Note: the PDK is modified. The flow below ran on ASAP7 with modified .lib files, in which the cells' delays, pin capacitances and power were randomly rescaled. The results are therefore not those of the original ASAP7. The other PDK files (.lef, .gds, wire RC) are unchanged.

<file path="config.mk">
export PLATFORM = asap7
export DESIGN_NAME = axi_ad9364_sat_cnt
export DESIGN_NICKNAME = d
export VERILOG_FILES = /design/src/rtl/axi_ad9364_sat_cnt.sv
export SDC_FILE = /design/constraint.sdc
export NUM_CORES = 1
export LEC_CHECK = 0
export ABC_AREA = 1
export BUFFER_PORTS_ARGS = -buffer_cell BUFx2_ASAP7_75t_R
export CORE_MARGIN = 0.75
export CORE_UTILIZATION = 53
export CORNER = TC
export CTS_BUF_LIST = BUFx4_ASAP7_75t_R
export CTS_CLUSTER_SIZE = 16
export DETAILED_ROUTE_END_ITERATION = 16
export PLACE_DENSITY = 0.87
export SYNTH_ARGS = -nofsm -noshare
export SYNTH_HDL_FRONTEND = slang
export SYNTH_SLANG_ARGS = --single-unit
export TC_NLDM_LIB_FILES = /design/modified/asap7sc7p5t_AO_RVT_TT_nldm_211120.lib /design/modified/asap7sc7p5t_INVBUF_RVT_TT_nldm_220122.lib /design/modified/asap7sc7p5t_OA_RVT_TT_nldm_211120.lib /design/modified/asap7sc7p5t_SIMPLE_RVT_TT_nldm_211120.lib /design/modified/asap7sc7p5t_SEQ_RVT_TT_nldm_220123.lib
</file>
<file path="constraint.sdc">
# times in ps, capacitances in fF
create_clock -name clk -period 219 [get_ports clk]
set_input_delay 21.9 -clock clk [delete_from_list [all_inputs] [get_ports clk]]
set_output_delay 21.9 -clock clk [all_outputs]
set_load 2 [all_outputs]
</file>
<file path="src/rtl/axi_ad9364_sat_cnt.sv">
// Saturating up-counter with synchronous clear (clear wins over increment).
module axi_ad9364_sat_cnt #(
   parameter int unsigned CNT_WIDTH = 16
) (
   input  logic                 clk,
   input  logic                 rst,
   input  logic                 inc_i,
   input  logic                 clr_i,
   output logic [CNT_WIDTH-1:0] cnt_o
);

   logic [CNT_WIDTH-1:0] cnt_q;

   always_ff @(posedge clk or posedge rst) begin
      if (rst) begin
         cnt_q <= '0;
      end else if (clr_i) begin
         cnt_q <= '0;
      end else if (inc_i && cnt_q != '1) begin
         cnt_q <= cnt_q + 1'b1;
      end
   end

   assign cnt_o = cnt_q;

endmodule

</file>
<file path="asap7_excerpts/config.mk">
# Excerpt of asap7/config.mk
# The design's config.mk overrides what is set with ?=.
export DONT_USE_CELLS          = *x1p*_ASAP7* *xp*_ASAP7*
export DONT_USE_CELLS          += SDF* ICG*
export IO_PLACER_H             ?= M4
export IO_PLACER_V             ?= M5
export PLACE_DENSITY ?= 0.60
export MIN_ROUTING_LAYER       ?= M2
export MIN_CLK_ROUTING_LAYER   ?= M4
export MAX_ROUTING_LAYER       ?= M7
</file>
<file path="asap7_excerpts/tech.lef">
# Excerpt of asap7/lef/asap7_tech_1x_201209.lef
LAYER M2
  TYPE ROUTING ;
  DIRECTION HORIZONTAL ;
  WIDTH 0.018 ;
  PITCH 0.045 0.036 ;
END M2
LAYER M3
  TYPE ROUTING ;
  DIRECTION VERTICAL ;
  PITCH 0.036 ;
  WIDTH 0.018 ;
END M3
LAYER M4
  TYPE ROUTING ;
  DIRECTION HORIZONTAL ;
  PITCH 0.048 ;
  WIDTH 0.024 ;
END M4
LAYER M5
  TYPE ROUTING ;
  DIRECTION VERTICAL ;
  PITCH 0.048 ;
  WIDTH 0.024 ;
END M5
LAYER M6
  TYPE ROUTING ;
  DIRECTION HORIZONTAL ;
  PITCH 0.064 ;
  WIDTH 0.032 ;
END M6
LAYER M7
  TYPE ROUTING ;
  DIRECTION VERTICAL ;
  PITCH 0.064 ;
  WIDTH 0.032 ;
  TYPE ROUTING ;
  DIRECTION VERTICAL ;
END M7
# Excerpt of asap7/lef/asap7sc7p5t_28_R_1x_220121a.lef
SITE asap7sc7p5t
  CLASS CORE ;
  SIZE 0.054 BY 0.270 ;
END asap7sc7p5t
</file>
<file path="asap7_excerpts/setRC.tcl">
# Excerpt of asap7/setRC.tcl
# kohm/um and fF/um, for estimates until the routed wires are extracted.
set_layer_rc -layer M2 -resistance 4.62311E-02 -capacitance 1.84542E-01
set_layer_rc -layer M3 -resistance 3.63251E-02 -capacitance 1.53955E-01
set_layer_rc -layer M4 -resistance 2.03083E-02 -capacitance 1.89434E-01
set_layer_rc -layer M5 -resistance 1.93005E-02 -capacitance 1.71593E-01
set_layer_rc -layer M6 -resistance 1.18619E-02 -capacitance 1.76146E-01
set_layer_rc -layer M7 -resistance 1.25311E-02 -capacitance 1.47030E-01
set_wire_rc -signal -resistance 3.23151E-02 -capacitance 1.73323E-01
set_wire_rc -clock -resistance 5.13971E-02 -capacitance 1.44549E-01
</file>
<file path="asap7_excerpts/modified/cells.lib">
/* Modified .lib (not the original ASAP7 values) */
/* Excerpt of the modified library that the flow read. Cells: for some kinds of gate, the type with
   the most total area after synthesis (run 1). It also covers part of the worst setup path after
   synthesis (run 1). Some of that path's arcs have their delay table, with only the index points
   near the path's slews and loads. The other tables are samples, cut to their first index points.
   All files have the units and conditions of the first. Other cells, attributes and tables are
   omitted. */
/* /design/modified/asap7sc7p5t_AO_RVT_TT_nldm_211120.lib (modified) */
library (asap7sc7p5t_AO_RVT_TT_nldm_211120) {
  delay_model : table_lookup;
  capacitive_load_unit (1,ff);
  leakage_power_unit : "1pW";
  time_unit : "1ps";
  voltage_unit : "1V";
  nom_voltage : 0.7;
  lu_table_template (delay_template_7x7_x1) {
    variable_1 : input_net_transition;
    variable_2 : total_output_net_capacitance;
  }
  cell (AOI21x1_ASAP7_75t_R) {
    area : 0.11664;
    leakage_power () {
      value : 129.498;
    }
    pin (Y) {
      direction : output;
      function : "(!A1 * !B) + (!A2 * !B)";
      timing () {
        related_pin : "A2";
        timing_sense : negative_unate;
        timing_type : combinational;
        cell_fall (delay_template_7x7_x1) {
          index_1 ("10, 20");
          index_2 ("5.76, 11.52");
          values ( \
            "22.7961, 38.6824", \
            "25.1622, 41.0571" \
          );
        }
      }
    }
    pin (A1) {
      direction : input;
      capacitance : 1.16815;
    }
    pin (A2) {
      direction : input;
      capacitance : 1.01145;
    }
    pin (B) {
      direction : input;
      capacitance : 1.19109;
    }
  }
}
/* /design/modified/asap7sc7p5t_INVBUF_RVT_TT_nldm_220122.lib (modified) */
library (asap7sc7p5t_INVBUF_RVT_TT_nldm_211120) {
  lu_table_template (delay_template_7x7_x1) {
    variable_1 : input_net_transition;
    variable_2 : total_output_net_capacitance;
  }
  cell (BUFx12f_ASAP7_75t_R) {
    area : 0.26244;
    leakage_power () {
      value : 793.989;
    }
    pin (Y) {
      direction : output;
      function : "A";
    }
    pin (A) {
      direction : input;
      capacitance : 2.57717;
    }
  }
  cell (BUFx6f_ASAP7_75t_R) {
    area : 0.1458;
    pin (Y) {
      direction : output;
      function : "A";
      timing () {
        related_pin : "A";
        timing_sense : positive_unate;
        timing_type : combinational;
        cell_fall (delay_template_7x7_x1) {
          index_1 ("20, 40, 80");
          index_2 ("5.76, 11.52, 23.04");
          values ( \
            "21.6006, 25.067, 31.236", \
            "27.2341, 30.8209, 37.0406", \
            "35.0642, 38.8007, 45.1815" \
          );
        }
      }
    }
    pin (A) {
      direction : input;
      capacitance : 1.32316;
    }
  }
  cell (INVx1_ASAP7_75t_R) {
    area : 0.04374;
    leakage_power () {
      value : 53.2052;
    }
    pin (Y) {
      direction : output;
      function : "!A";
      timing () {
        related_pin : "A";
        timing_sense : negative_unate;
        timing_type : combinational;
        cell_rise (delay_template_7x7_x1) {
          index_1 ("5, 10, 20");
          index_2 ("0.72, 1.44");
          values ( \
            "6.28551, 8.95554", \
            "7.91642, 10.5705", \
            "10.5498, 13.8944" \
          );
        }
      }
    }
    pin (A) {
      direction : input;
      capacitance : 0.830704;
    }
  }
}
/* /design/modified/asap7sc7p5t_OA_RVT_TT_nldm_211120.lib (modified) */
library (asap7sc7p5t_OA_RVT_TT_nldm_211120) {
  lu_table_template (delay_template_7x7_x1) {
    variable_1 : input_net_transition;
    variable_2 : total_output_net_capacitance;
  }
  cell (OAI21x1_ASAP7_75t_R) {
    area : 0.11664;
    leakage_power () {
      value : 120.473;
    }
    pin (Y) {
      direction : output;
      function : "(!A1 * !A2) + (!B)";
      timing () {
        related_pin : "A1";
        timing_sense : negative_unate;
        timing_type : combinational;
        cell_rise (delay_template_7x7_x1) {
          index_1 ("20, 40, 80");
          index_2 ("0.72, 1.44, 2.88");
          values ( \
            "11.2464, 13.5173, 17.8007", \
            "14.6198, 17.6171, 22.719", \
            "19.231, 23.1718, 29.9665" \
          );
        }
      }
    }
    pin (A1) {
      direction : input;
      capacitance : 1.54624;
    }
    pin (A2) {
      direction : input;
      capacitance : 1.32397;
    }
    pin (B) {
      direction : input;
      capacitance : 1.73846;
    }
  }
}
/* /design/modified/asap7sc7p5t_SIMPLE_RVT_TT_nldm_211120.lib (modified) */
library (asap7sc7p5t_SIMPLE_RVT_TT_nldm_211120) {
  lu_table_template (delay_template_7x7_x1) {
    variable_1 : input_net_transition;
    variable_2 : total_output_net_capacitance;
  }
  power_lut_template (power_template_7x7_x1) {
    variable_1 : input_transition_time;
    variable_2 : total_output_net_capacitance;
  }
  cell (AND3x1_ASAP7_75t_R) {
    area : 0.08748;
    leakage_power () {
      value : 52.3952;
    }
    pin (Y) {
      direction : output;
      function : "(A * B * C)";
      timing () {
        related_pin : "A";
        timing_sense : positive_unate;
        timing_type : combinational;
        cell_rise (delay_template_7x7_x1) {
          index_1 ("5, 10, 20");
          index_2 ("0.72, 1.44, 2.88");
          values ( \
            "29.3503, 34.4187, 43.0866", \
            "31.0867, 36.2185, 44.7868", \
            "34.9272, 39.9115, 48.5643" \
          );
        }
      }
    }
    pin (A) {
      direction : input;
      capacitance : 0.684116;
    }
    pin (B) {
      direction : input;
      capacitance : 0.641497;
    }
    pin (C) {
      direction : input;
      capacitance : 0.640656;
    }
  }
  cell (NAND2x1_ASAP7_75t_R) {
    area : 0.08748;
    leakage_power () {
      value : 62.0401;
    }
    pin (Y) {
      direction : output;
      function : "(!A) + (!B)";
      timing () {
        related_pin : "A";
        timing_sense : negative_unate;
        timing_type : combinational;
        cell_rise (delay_template_7x7_x1) {
          index_1 ("10, 20, 40, 80");
          index_2 ("0.72, 1.44");
          values ( \
            "10.2786, 12.8809", \
            "13.3881, 15.9413", \
            "18.1318, 21.5223", \
            "24.8125, 29.6204" \
          );
        }
      }
      internal_power () {
        related_pin : "B";
        rise_power (power_template_7x7_x1) {
          index_1 ("5, 10, 20");
          index_2 ("0.72, 1.44");
          values ( \
            "0.164811, 0.171367", \
            "0.158327, 0.163464", \
            "0.151913, 0.155821" \
          );
        }
      }
    }
    pin (A) {
      direction : input;
      capacitance : 1.19812;
    }
    pin (B) {
      direction : input;
      capacitance : 1.1983;
    }
  }
  cell (NOR2x1_ASAP7_75t_R) {
    area : 0.08748;
    leakage_power () {
      value : 85.3453;
    }
    pin (Y) {
      direction : output;
      function : "(!A * !B)";
      internal_power () {
        related_pin : "B";
        rise_power (power_template_7x7_x1) {
          index_1 ("5, 10");
          index_2 ("0.72, 1.44, 2.88");
          values ( \
            "0.155095, 0.158135, 0.160319", \
            "0.150178, 0.154855, 0.156152" \
          );
        }
      }
    }
    pin (A) {
      direction : input;
      capacitance : 1.05143;
    }
    pin (B) {
      direction : input;
      capacitance : 1.06804;
    }
  }
  cell (NOR2x2_ASAP7_75t_R) {
    area : 0.1458;
    pin (Y) {
      direction : output;
      function : "(!A * !B)";
      timing () {
        related_pin : "A";
        timing_sense : negative_unate;
        timing_type : combinational;
        cell_fall (delay_template_7x7_x1) {
          index_1 ("20, 40, 80");
          index_2 ("2.88, 5.76, 11.52");
          values ( \
            "14.7834, 19.1389, 27.6448", \
            "19.7193, 25.1944, 34.0123", \
            "26.3368, 33.9622, 45.7193" \
          );
        }
      }
    }
    pin (A) {
      direction : input;
      capacitance : 2.02733;
    }
    pin (B) {
      direction : input;
      capacitance : 2.15337;
    }
  }
  cell (OR3x1_ASAP7_75t_R) {
    area : 0.08748;
    leakage_power () {
      value : 48.4054;
    }
    pin (Y) {
      direction : output;
      function : "(A) + (B) + (C)";
      timing () {
        related_pin : "A";
        timing_sense : positive_unate;
        timing_type : combinational;
        cell_rise (delay_template_7x7_x1) {
          index_1 ("5, 10");
          index_2 ("0.72, 1.44, 2.88");
          values ( \
            "12.9056, 15.874, 21.5153", \
            "14.531, 17.4939, 23.144" \
          );
        }
      }
    }
    pin (A) {
      direction : input;
      capacitance : 0.585594;
    }
    pin (B) {
      direction : input;
      capacitance : 0.547531;
    }
    pin (C) {
      direction : input;
      capacitance : 0.547815;
    }
  }
  cell (TIEHIx1_ASAP7_75t_R) {
    area : 0.04374;
    leakage_power () {
      value : 0.806686;
    }
    pin (H) {
      direction : output;
      function : "1";
    }
  }
  cell (XOR2x2_ASAP7_75t_R) {
    area : 0.16038;
    leakage_power () {
      value : 153.149;
    }
    pin (Y) {
      direction : output;
      function : "(A * !B) + (!A * B)";
      timing () {
        related_pin : "A";
        timing_sense : positive_unate;
        timing_type : combinational;
        when : "!B";
        cell_rise (delay_template_7x7_x1) {
          index_1 ("5, 10, 20");
          index_2 ("1.44, 2.88, 5.76");
          values ( \
            "21.7255, 25.41, 31.7247", \
            "22.8632, 26.5452, 32.8598", \
            "24.9727, 28.6376, 34.9302" \
          );
        }
      }
    }
    pin (A) {
      direction : input;
      capacitance : 0.95767;
    }
    pin (B) {
      direction : input;
      capacitance : 1.01091;
    }
  }
}
/* /design/modified/asap7sc7p5t_SEQ_RVT_TT_nldm_220123.lib (modified) */
library (asap7sc7p5t_SEQ_RVT_TT_nldm_220123) {
  lu_table_template (delay_template_7x7) {
    variable_1 : input_net_transition;
    variable_2 : total_output_net_capacitance;
  }
  power_lut_template (passive_power_template_7x1) {
    variable_1 : input_transition_time;
  }
  cell (DFFASRHQNx1_ASAP7_75t_R) {
    area : 0.37908;
    leakage_power () {
      value : 279.898;
    }
    pin (QN) {
      direction : output;
      function : "IQN";
      timing () {
        related_pin : "CLK";
        timing_sense : non_unate;
        timing_type : rising_edge;
        cell_rise (delay_template_7x7) {
          index_1 ("5, 10, 20");
          index_2 ("2.88, 5.76");
          values ( \
            "63.0516, 76.7354", \
            "64.7285, 78.4132", \
            "67.9911, 81.6711" \
          );
        }
      }
    }
    pin (CLK) {
      direction : input;
      capacitance : 0.583253;
      internal_power () {
        when : "(!D * !RESETN * !SETN * !QN)";
        rise_power (passive_power_template_7x1) {
          index_1 ("5, 10");
          values ( \
            "0.18424, 0.182235" \
          );
        }
      }
    }
    pin (D) {
      direction : input;
      capacitance : 0.707716;
    }
    pin (RESETN) {
      direction : input;
      capacitance : 0.932135;
    }
    pin (SETN) {
      direction : input;
      capacitance : 1.36011;
    }
    ff (IQN,IQNN) {
      clear : "!SETN";
      clocked_on : "CLK";
      next_state : "!D";
      preset : "!RESETN";
    }
  }
}
</file>
The following results are with the modified .lib, not the original.
## Use of the excerpt's cells after synthesis (run 1)

Cells by type:

| cell | count | total area (µm²) |
|---|---|---|
| DFFASRHQNx1 | 16 | 6.065 |
| NAND2x1 | 25 | 2.187 |
| NOR2x1 | 24 | 2.100 |
| OAI21x1 | 12 | 1.400 |
| INVx1 | 25 | 1.094 |
| AOI21x1 | 9 | 1.050 |
| XOR2x2 | 3 | 0.481 |
| NOR2x2 | 3 | 0.437 |
| OR3x1 | 4 | 0.350 |
| BUFx12f | 1 | 0.262 |
| BUFx6f | 1 | 0.146 |
| AND3x1 | 1 | 0.087 |
| TIEHIx1 | 1 | 0.044 |
| other types (7) | 21 | 2.581 |
| all cells | 146 | 18.283 |

## Worst setup path after synthesis (run 1), arc by arc

Ideal clock, no wire load.

| start of the path | value |
|---|---|
| kind | register to register |
| launch clock arrival | 0.0 ps |

Arc by arc:

| cell | pins | transitions | slew at the input (ps) | fanout | output load (fF) | cell delay (ps) |
|---|---|---|---|---|---|---|
| DFFASRHQNx1 | CLK->QN | rise->rise | 0.0 | 4 | 4.38 | 68.5 |
| NOR2x2 | A->Y | rise->fall | 50.2 | 3 | 4.50 | 24.8 |
| NAND2x2 | A->Y | fall->rise | 26.4 | 4 | 4.92 | 21.4 |
| NOR2x2 | A->Y | rise->fall | 26.5 | 8 | 8.04 | 24.5 |
| NAND2x1 | A->Y | fall->rise | 31.4 | 1 | 1.01 | 17.3 |
| AOI21x1 | A2->Y | rise->fall | 17.8 | 4 | 6.30 | 26.1 |
| BUFx6f | A->Y | fall->fall | 42.6 | 10 | 15.25 | 33.4 |
| OAI21x1 | A1->Y | fall->rise | 21.0 | 1 | 0.71 | 11.4 |

| end of the path | value |
|---|---|
| arrival | 227.4 ps |
| required time | 198.0 ps |
| path slack | -29.4 ps |

The following results are with the modified .lib, not the original.
==> flow_metrics.env, run 1 <==
export IMPL_start_util_pct=55.3
export IMPL_yosysWarnings=1
export IMPL_post_route_min_period_ps=230
export IMPL_grt_max_degree=17
export IMPL_hp_class="primary input to asynchronous set/reset pin"
export IMPL_fin_tns_setup_ps=-102
export IMPL_tightest_slew_ps=155
export IMPL_diodes=0
export IMPL_worst_setup_path_start_kind="flop"
export IMPL_drv_slew=0
export IMPL_grt_overflow_total=0
export IMPL_slowest_delay_ps=71
export IMPL_syn_area_um2=18.3
export IMPL_grt_pass1_vias=1333
export IMPL_gp_congestion=0.479
export IMPL_placed_cell_area_um2=23.2
export IMPL_die_area_um2=54.4
export IMPL_setup_violations_final=11
export IMPL_finish_instance_area_um2=23.9
export IMPL_synth_cells=146
export IMPL_min_period_over_period_pct=105
export IMPL_fmaxAchievable_ghz=4.35
export IMPL_dpl_hpwl_um=262
export IMPL_io_pins=20
export IMPL_final_layout_size_suffix_gt1_share_pct=34.1
export IMPL_worstPathMaxFanout=8
export IMPL_syn_to_final_growth_pct=30.5
export IMPL_fp_row_count=21
export IMPL_grt_total_usage_pct=8.46
export IMPL_nNetsFinal=211
export IMPL_final_cell_mix="INVx1, NAND2x1, BUFx3"
export IMPL_p_per_area_nw_per_um2=5890
export IMPL_clock_path_buffers=2
export IMPL_ctsHoldBuffers=0
export IMPL_violations="setup timing"
export IMPL_worst_path_buf_inv=1
export IMPL_cts_tree="done"
export IMPL_leakage_nw=18.2
export IMPL_crit_arrival_ps=264
export IMPL_synth_cell_types=20
export IMPL_rsz0062_at_grt="true"
export IMPL_ys_ff_latch=16
export IMPL_clock_skew_ps=2.42
export IMPL_cts_htree_levels=1
export IMPL_clk_latency_ps=48
export IMPL_numCtsBuffers=3
export IMPL_end_kind="flop"
export IMPL_dieHeight_um=7.37
export IMPL_fillCellCount=167
export IMPL_vias_per_cell=5.49
export IMPL_cap_violations=0
export IMPL_placedCellCount=242
export IMPL_clkTransAtPathRegs_ps=21
export IMPL_numPortBuffers=19
export IMPL_required_ps=253
export IMPL_setup_slack_ps=-11.1
export IMPL_ant_nets=0
export IMPL_status="complete, but fails checks"
export IMPL_finalNonFillerCells=247
export IMPL_grt_pass1_wl_um=557
export IMPL_vias=1357
export IMPL_slowest_stage="DFFASRHQNx1"
export IMPL_seq_area_frac_synth_pct=33.2
export IMPL_syn_area_per_cell_um2=0.125
export IMPL_drc=0
export IMPL_routedWlPerCell_um=1.34
export IMPL_max_slew_margin_rel_pct=51.5
export IMPL_clockRootBuffer="BUFx4"
export IMPL_path_class="flop to flop"
export IMPL_totalWireLength_um=332
export IMPL_cts_sinks=16
export IMPL_die_w_um=7.37
export IMPL_largest_reg_flops=16
export IMPL_ir_drop_v=0.00367
export IMPL_hold_viol_final=0
export IMPL_crit_family="simple AND/OR/NAND/NOR gates"
export IMPL_drt_first_pass_iters=2
export IMPL_drt_iter0_drc=18
export IMPL_core_region_area_um2=33.1
export IMPL_path_cells="NOR2x2 > NAND2x2 > NOR2x2 > NAND2x1 > AOI21x1 > BUFx10 > NAND2x1 > OAI21x1"
## path summary, 6_finish.rpt
check,slack [ps],depth (start not counted),startpoint,to
setup / recovery,-11,8,cnt_o[0],cnt_o[1]
hold / removal,6,2,rst,cnt_o[0]
setup reg to reg,-11,8,cnt_o[0],cnt_o[1]
hold reg to reg,82,3,cnt_o[9],cnt_o[9]
max in group asynchronous,184,2,rst,cnt_o[14]
min in group clk,7,3,inc_i,cnt_o[15]
## cell usage after synthesis
master	instances	area [um^2]
AND3x1	1	0.0875
AO21x1	5	0.437
AO31x2	1	0.233
AOI21x1	9	1.05
BUFx12f	1	0.262
BUFx2	2	0.146
BUFx6f	1	0.146
DFFASRHQNx1	16	6.07
INVx1	25	1.09
NAND2x1	25	2.19
NAND2x2	10	1.46
NOR2x1	24	2.10
NOR2x2	3	0.437
OA211x2	1	0.117
OA21x2	1	0.102
OAI21x1	12	1.40
OR2x2	1	0.0875
OR3x1	4	0.350
TIEHIx1	1	0.0437
XOR2x2	3	0.481
## worst reg2reg max path, stage delays in order (launching register included)
cell and delay, ps:
DFFASRHQNx1 71, NOR2x2 23, NAND2x2 15, NOR2x2 15
NAND2x1 10, AOI21x1 24, BUFx10 37, NAND2x1 14
OAI21x1 7
## logic make-up after synthesis
family / Yosys count / synth area share, %
xor gates and xnor gates: 3 / 2.63
DFF: 16 / 33.2
buffers and inverters: 29 / 9.01
AOI/OAI and AO/OA: 29 / 18.3
other: 1 / 0.239
and+or+nand+nor: 68 / 36.7
## layout make-up
class	instances	area (um^2)	area share (%)
timing repair buffer	45	3.83	16.1
multi-input combinational	100	10.6	44.6
inverter	25	1.09	4.58
sequential	16	6.07	25.4
clock buffer	3	0.306	1.28
tie	16	0.700	2.93
tap	42	1.22	5.13
## what timing repair did
action	in CTS	in global routing
gates resized for setup	0	4
pin swaps	1	11
hold endpoints to repair	0	0
gates cloned	0	1
endpoints found under the setup margin	11	13
setup buffers	0	1
## metal layers
layer	wire length [um]	track usage, %	vias up
M1	-	-	546
M2	112	17.2	722
M3	179	18.4	74
M4	27	2.09	15
M5	12	3.54	0
M6	0	0	0
M7	0	0	-
## power by group
part,switching (mW),internal (mW),total (mW)
registers,0.00244,0.0368,0.0392
logic,0.0243,0.0144,0.0387
clock network,0.0335,0.0291,0.0626
## through the flow
stage	total power [mW]	hold WS (ps)	setup slack [ps]	utilization (%)
final	0.141	6.28	-11.1	72.2
after global routing	0.144	7.46	-17.3	72.2
after CTS	0.139	6.70	-8.40	71.1
after detailed placement	0.0780	60.3	-9.30	70.2
after global placement	0.0774	59.6	-4.07	70.2
after floorplan	0.0679	37.4	-27.3	-
(Power assumes the default switching activity.)
==> run 2: changes to the inputs <==
--- a/config.mk
+++ b/config.mk
@@ -7,13 +7,16 @@
 export LEC_CHECK = 0
 export ABC_AREA = 1
 export BUFFER_PORTS_ARGS = -buffer_cell BUFx2_ASAP7_75t_R
+export CELL_PAD_IN_SITES_DETAIL_PLACEMENT = 1
+export CELL_PAD_IN_SITES_GLOBAL_PLACEMENT = 1
 export CORE_MARGIN = 0.75
-export CORE_UTILIZATION = 53
+export CORE_UTILIZATION = 42
 export CORNER = TC
 export CTS_BUF_LIST = BUFx4_ASAP7_75t_R
 export CTS_CLUSTER_SIZE = 16
 export DETAILED_ROUTE_END_ITERATION = 16
 export PLACE_DENSITY = 0.87
+export SKIP_LAST_GASP = 1
 export SYNTH_ARGS = -nofsm -noshare
 export SYNTH_HDL_FRONTEND = slang
 export SYNTH_SLANG_ARGS = --single-unit
The following results are with the modified .lib, not the original.
==> run 2 against run 1 <==
Effect of this change:
- sequential share of layout area is 0.37 points lower
- combinational power rose by 2%
- global-route usage fell by 1.2 points
- power rose by 1.6%
- critical path depth unchanged
- the run still ends with setup timing unresolved
- critical endpoint is now cnt_o[6]
- cell area increased by 1.5%
- die area increased by 21%
- sequential power hardly changed
- first-iteration DRC count fell by 44%
==> flow_metrics.env, run 2 (synthesis results as in run 1) <==
export IMPL_io_pins=20
export IMPL_largest_reg_flops=16
export IMPL_placed_cell_area_um2=23.7
export IMPL_hold_depth=3
export IMPL_hp_class="primary input to flop"
export IMPL_vias=1322
export IMPL_grt_max_degree=17
export IMPL_grt_total_usage_pct=7.30
export IMPL_numPortBuffers=19
export IMPL_clockRootBuffer="BUFx4"
export IMPL_ff2ff_setup_slack_ps=-5
export IMPL_setup_violations_final=7
export IMPL_wl_m3_um=197
export IMPL_grt_pass1_wl_um=617
export IMPL_numCtsBuffers=3
export IMPL_die_area_um2=65.6
export IMPL_vias_per_cell=5.18
export IMPL_m4WireLength_um=17
export IMPL_required_ps=251
export IMPL_syn_to_final_growth_pct=32.5
export IMPL_hold_viol_final=0
export IMPL_totalWireLength_um=359
export IMPL_core_region_area_um2=42.7
export IMPL_cts_sinks=16
export IMPL_fp_row_count=24
export IMPL_p_per_area_nw_per_um2=5900
export IMPL_crit_arrival_ps=256
export IMPL_routedWlPerCell_um=1.41
export IMPL_dpl_hpwl_um=295
export IMPL_end_kind="flop"
export IMPL_worst_setup_path_start_kind="flop"
export IMPL_ant_nets=0
export IMPL_min_period_over_period_pct=102
export IMPL_r2r_start="cnt_o[1]"
export IMPL_dp_slack_ps=-3.20
export IMPL_rsz0062_at_grt="true"
export IMPL_drc=0
export IMPL_nNetsFinal=212
export IMPL_worstPathMaxFanout=13
export IMPL_max_slew_margin_rel_pct=50.4
export IMPL_fmaxAchievable_ghz=4.47
export IMPL_min_to="cnt_o[15]"
export IMPL_status="complete, but fails checks"
export IMPL_leakage_nw=18.5
export IMPL_tightest_slew_ps=159
export IMPL_grt_overflow_total=0
export IMPL_die_w_um=8.10
export IMPL_start_util_pct=42.8
export IMPL_path_class="flop to flop"
export IMPL_drt_first_pass_iters=2
export IMPL_drt_m2_wl_um=132
export IMPL_grt_pass1_vias=1445
export IMPL_cts_htree_levels=1
export IMPL_timing_rr_end="cnt_o[6]"
export IMPL_post_route_min_period_ps=224
export IMPL_gp_congestion=0.527
export IMPL_clk_latency_ps=48
export IMPL_reg2reg_depth=8
export IMPL_setup_slack_ps=-4.52
export IMPL_clock_path_buffers=2
export IMPL_mostFrequentLayoutCell="INVx1"
export IMPL_drt_iter0_drc=10
export IMPL_final_cell_mix="INVx1, NAND2x1, BUFx3"
export IMPL_clkTransAtPathRegs_ps=22
export IMPL_cap_violations=0
export IMPL_diodes=0
export IMPL_final_layout_size_suffix_gt1_share_pct=34.3
export IMPL_power_uw=143
export IMPL_violations="setup timing"
export IMPL_min_from="inc_i"
export IMPL_drv_slew=0
export IMPL_cts_tree="done"
export IMPL_finish_instance_area_um2=24.2
export IMPL_ir_drop_v=0.00189
export IMPL_dieHeight_um=8.10
export IMPL_clock_skew_ps=3.13
==> run 2: per-layer routing <==
| layer | up-vias | GRT usage (%) | share of wire (%) |
|---|---|---|---|
| M2 | 718 | 14.0 | 37 |
| M7 | - | 0 | 0 |
| M4 | 13 | 1.81 | 4.7 |
| M6 | 0 | 0 | 0 |
| M5 | 0 | 2.17 | 3.1 |
| M3 | 42 | 17.0 | 55 |
| M1 | 549 | - | - |
==> run 2: layout make-up <==
cell class | instances | area, um^2
clock buffer | 3 | 0.306
clock inverter | 1 | 0.0437
fill | 352 | 18.5
inverter | 25 | 1.09
multi-input combinational | 100 | 10.6
sequential | 16 | 6.07
tap | 48 | 1.40
tie | 16 | 0.700
timing repair buffer | 46 | 3.97
==> run 2: stage by stage <==
step,utilization (%),std cells,hold slack [ps],setup TNS [ps]
final,56.7,255,5.52,-14.4
after global routing,56.7,255,6.88,-85.1
after CTS,56.5,255,5.79,-15.1
after detailed placement,55.5,250,50.8,-13.2
after global placement,55.5,250,50.2,0
after floorplan,-,161,37.4,-323
==> run 2: worst max path at each step <==
stage / start / to / slack (ps)
3_3_place_gp: cnt_o[0] / cnt_o[5] / 0.9
5_1_grt: cnt_o[1] / cnt_o[14] / -12
6_report: cnt_o[1] / cnt_o[6] / -5
4_1_cts: cnt_o[1] / cnt_o[6] / -3
3_5_place_dp: cnt_o[0] / cnt_o[5] / -3
2_1_floorplan: cnt_o[0] / cnt_o[10] / -27
==> run 2: what timing repair did <==
action / 4_1_cts / 5_1_grt
resized for setup: 0 / 2
setup endpoints to repair: 8 / 13
pin swaps: 0 / 1
hold buffers: 1 / 0
hold endpoints to repair: 2 / 0
setup buffers: 0 / 0
==> run 2: power by group <==
part / switching, mW / internal, mW / total (mW)
Clock: 0.0342 / 0.0299 / 0.0641
Sequential: 0.00240 / 0.0368 / 0.0392
Combinational: 0.0244 / 0.0151 / 0.0395
Total: 0.0610 / 0.0818 / 0.143
==> run 2: worst max-delay path, stage by stage (launching register included) <==
cell and delay (ps):
DFFASRHQNx1 71, NOR2x2 21, NAND2x2 13, NOR2x2 15
NAND2x1 10, AOI21x1 20, BUFx10 34, NAND2x2 11
OAI21x1 7
==> run 3: changes to the inputs <==
==> constraint.sdc (replaced) <==
# times in ps, capacitances in fF
create_clock -name clk -period 219 [get_ports clk]
set_input_delay 21.9 -clock clk [delete_from_list [all_inputs] [get_ports clk]]
set_output_delay 21.9 -clock clk [all_outputs]
set_load 0.5 [all_outputs]
The following results are with the modified .lib, not the original.
==> run 3 against run 2 <==
Effect of this change:
- the run still ends with setup timing unresolved
- critical endpoint unchanged
- routed wire length rose by 7.0%
- critical path depth did not move
- clock power rose by 2%
- non-clock buffer count rose by 4
- global-route usage rose by 0.44 points
- register-to-register slack barely moved
- count of clock-buffer cells in the layout did not move
- worst setup slack got worse by 1.4 ps
- maximum frequency fell by 0.62%
- utilization rose by 0.55 points
- worst hold slack improved by 1.0 ps
- flip-flop and latch count did not move
==> flow_metrics.env, run 3 (synthesis results as in run 1) <==
export IMPL_ant_nets=0
export IMPL_dieHeight_um=8.10
export IMPL_placed_cell_area_um2=23.8
export IMPL_io_pins=20
export IMPL_vias_per_cell=5.34
export IMPL_fmaxAchievable_ghz=4.45
export IMPL_multiInputGateArea_um2=10.6
export IMPL_core_region_area_um2=42.7
export IMPL_status="complete, but fails checks"
export IMPL_finish_instance_area_um2=24.5
export IMPL_drc=0
export IMPL_mostFrequentLayoutCell="BUFx3"
export IMPL_regArea_um2=6.07
export IMPL_die_area_um2=65.6
export IMPL_cts_tree="done"
export IMPL_clock_skew_ps=3.20
export IMPL_gp_congestion=0.485
export IMPL_start_util_pct=42.8
export IMPL_hp_class="primary input to flop"
export IMPL_final_cell_mix="BUFx3, NAND2x1, INVx1"
export IMPL_post_route_min_period_ps=225
export IMPL_use_m4_pct=1.69
export IMPL_leakage_nw=18.9
export IMPL_drt_first_pass_iters=2
export IMPL_grt_busiest_layer="M3"
export IMPL_grtUsagem2_pct=15.3
export IMPL_hold_viol_final=0
export IMPL_clk_latency_ps=49
export IMPL_fillCellCount=365
export IMPL_max_slew_margin_rel_pct=49.7
export IMPL_tightest_slew_ps=161
export IMPL_end_kind="flop"
export IMPL_totalWireLength_um=384
export IMPL_worst_setup_path_start_kind="flop"
export IMPL_fp_row_count=24
export IMPL_setup_violations_final=8
export IMPL_nNetsFinal=216
export IMPL_grt_pass1_vias=1444
export IMPL_dp_slack_ps=-5.40
export IMPL_p_per_area_nw_per_um2=5890
export IMPL_path_class="flop to flop"
export IMPL_cap_violations=0
export IMPL_syn_to_final_growth_pct=33.7
export IMPL_setup_slack_ps=-5.92
export IMPL_numPortBuffers=19
export IMPL_rsz0062_at_grt="true"
export IMPL_numCtsBuffers=3
export IMPL_vias=1382
export IMPL_cts_sinks=16
export IMPL_drt_iter0_drc=15
export IMPL_diodes=0
export IMPL_largest_reg_flops=16
export IMPL_fin_util_pct=57.3
export IMPL_grtUsagem3_pct=17.7
export IMPL_fin_tns_setup_ps=-39.5
export IMPL_die_w_um=8.10
export IMPL_dpl_hpwl_um=304
export IMPL_required_ps=252
export IMPL_min_period_over_period_pct=103
export IMPL_cts_htree_levels=1
export IMPL_violations="setup timing"
export IMPL_grt_max_degree=17
export IMPL_clockRootBuffer="BUFx4"
export IMPL_worstPathMaxFanout=13
export IMPL_grt_overflow_total=0
export IMPL_clkTransAtPathRegs_ps=22
export IMPL_clock_path_buffers=2
export IMPL_drv_slew=0
export IMPL_crit_arrival_ps=258
export IMPL_ir_drop_v=0.00217
export IMPL_grt_pass1_wl_um=649
export IMPL_grt_total_usage_pct=7.75
export IMPL_final_layout_size_suffix_gt1_share_pct=36.0
export IMPL_routedWlPerCell_um=1.48
## run 3: layer usage
layer,vias to the layer above,wire length [um]
M1,557,-
M5,0,10
M6,0,0
M2,765,143
M3,46,212
M4,14,18
M7,-,0
## run 3: metrics by stage
step           total power [mW]  cells  hold slack (ps)
2_1_floorplan            0.0665    161             37.4
3_3_place_gp             0.0775    253             49.6
3_5_place_dp             0.0782    253             49.6
4_1_cts                   0.143    259             6.20
5_1_grt                   0.150    259             7.03
6_report                  0.144    259             6.53
## run 3: area by class of cell
| cell class | count | area share [%] |
|---|---|---|
| tap | 48 | 5.72 |
| clock inverter | 1 | 0.179 |
| timing repair buffer | 50 | 17.3 |
| sequential | 16 | 24.8 |
| multi-input combinational | 100 | 43.3 |
| clock buffer | 3 | 1.25 |
| inverter | 25 | 4.59 |
| tie | 16 | 2.86 |
## run 3: worst max-delay path: stages (launching register included)
cell and delay, ps:
DFFASRHQNx1 66, NOR2x1 22, NAND2x1 16, NOR2x2 16
NAND2x1 10, AOI21x1 21, BUFx10 33, NAND2x2 12
OAI21x1 7
## run 3: repair_timing
| item | 4_1_cts | 5_1_grt |
|---|---|---|
| endpoints found under the setup margin | 9 | 13 |
| hold buffers | 1 | 0 |
| pin swaps | 0 | 3 |
| resized for setup | 0 | 4 |
| hold endpoints to repair | 2 | 0 |
| setup buffers | 1 | 0 |
## run 3: worst paths after layout
kind	from	cells past startpoint	slack (ps)	end
setup reg to reg	cnt_o[7]	8	-6	cnt_o[6]
hold reg to reg	cnt_o[3]	3	86	cnt_o[3]
max in group asynchronous	rst	2	181	cnt_o[7]
hold / removal	inc_i	3	7	cnt_o[15]
setup / recovery	cnt_o[7]	8	-6	cnt_o[6]
min in group asynchronous	rst	2	10	cnt_o[5]
## run 3: report_power, final
| group | internal, mW | switching, mW | total [mW] |
|---|---|---|---|
| Combinational | 0.0159 | 0.0235 | 0.0395 |
| Sequential | 0.0368 | 0.00244 | 0.0392 |
| Clock | 0.0299 | 0.0354 | 0.0653 |
| Total | 0.0826 | 0.0614 | 0.144 |
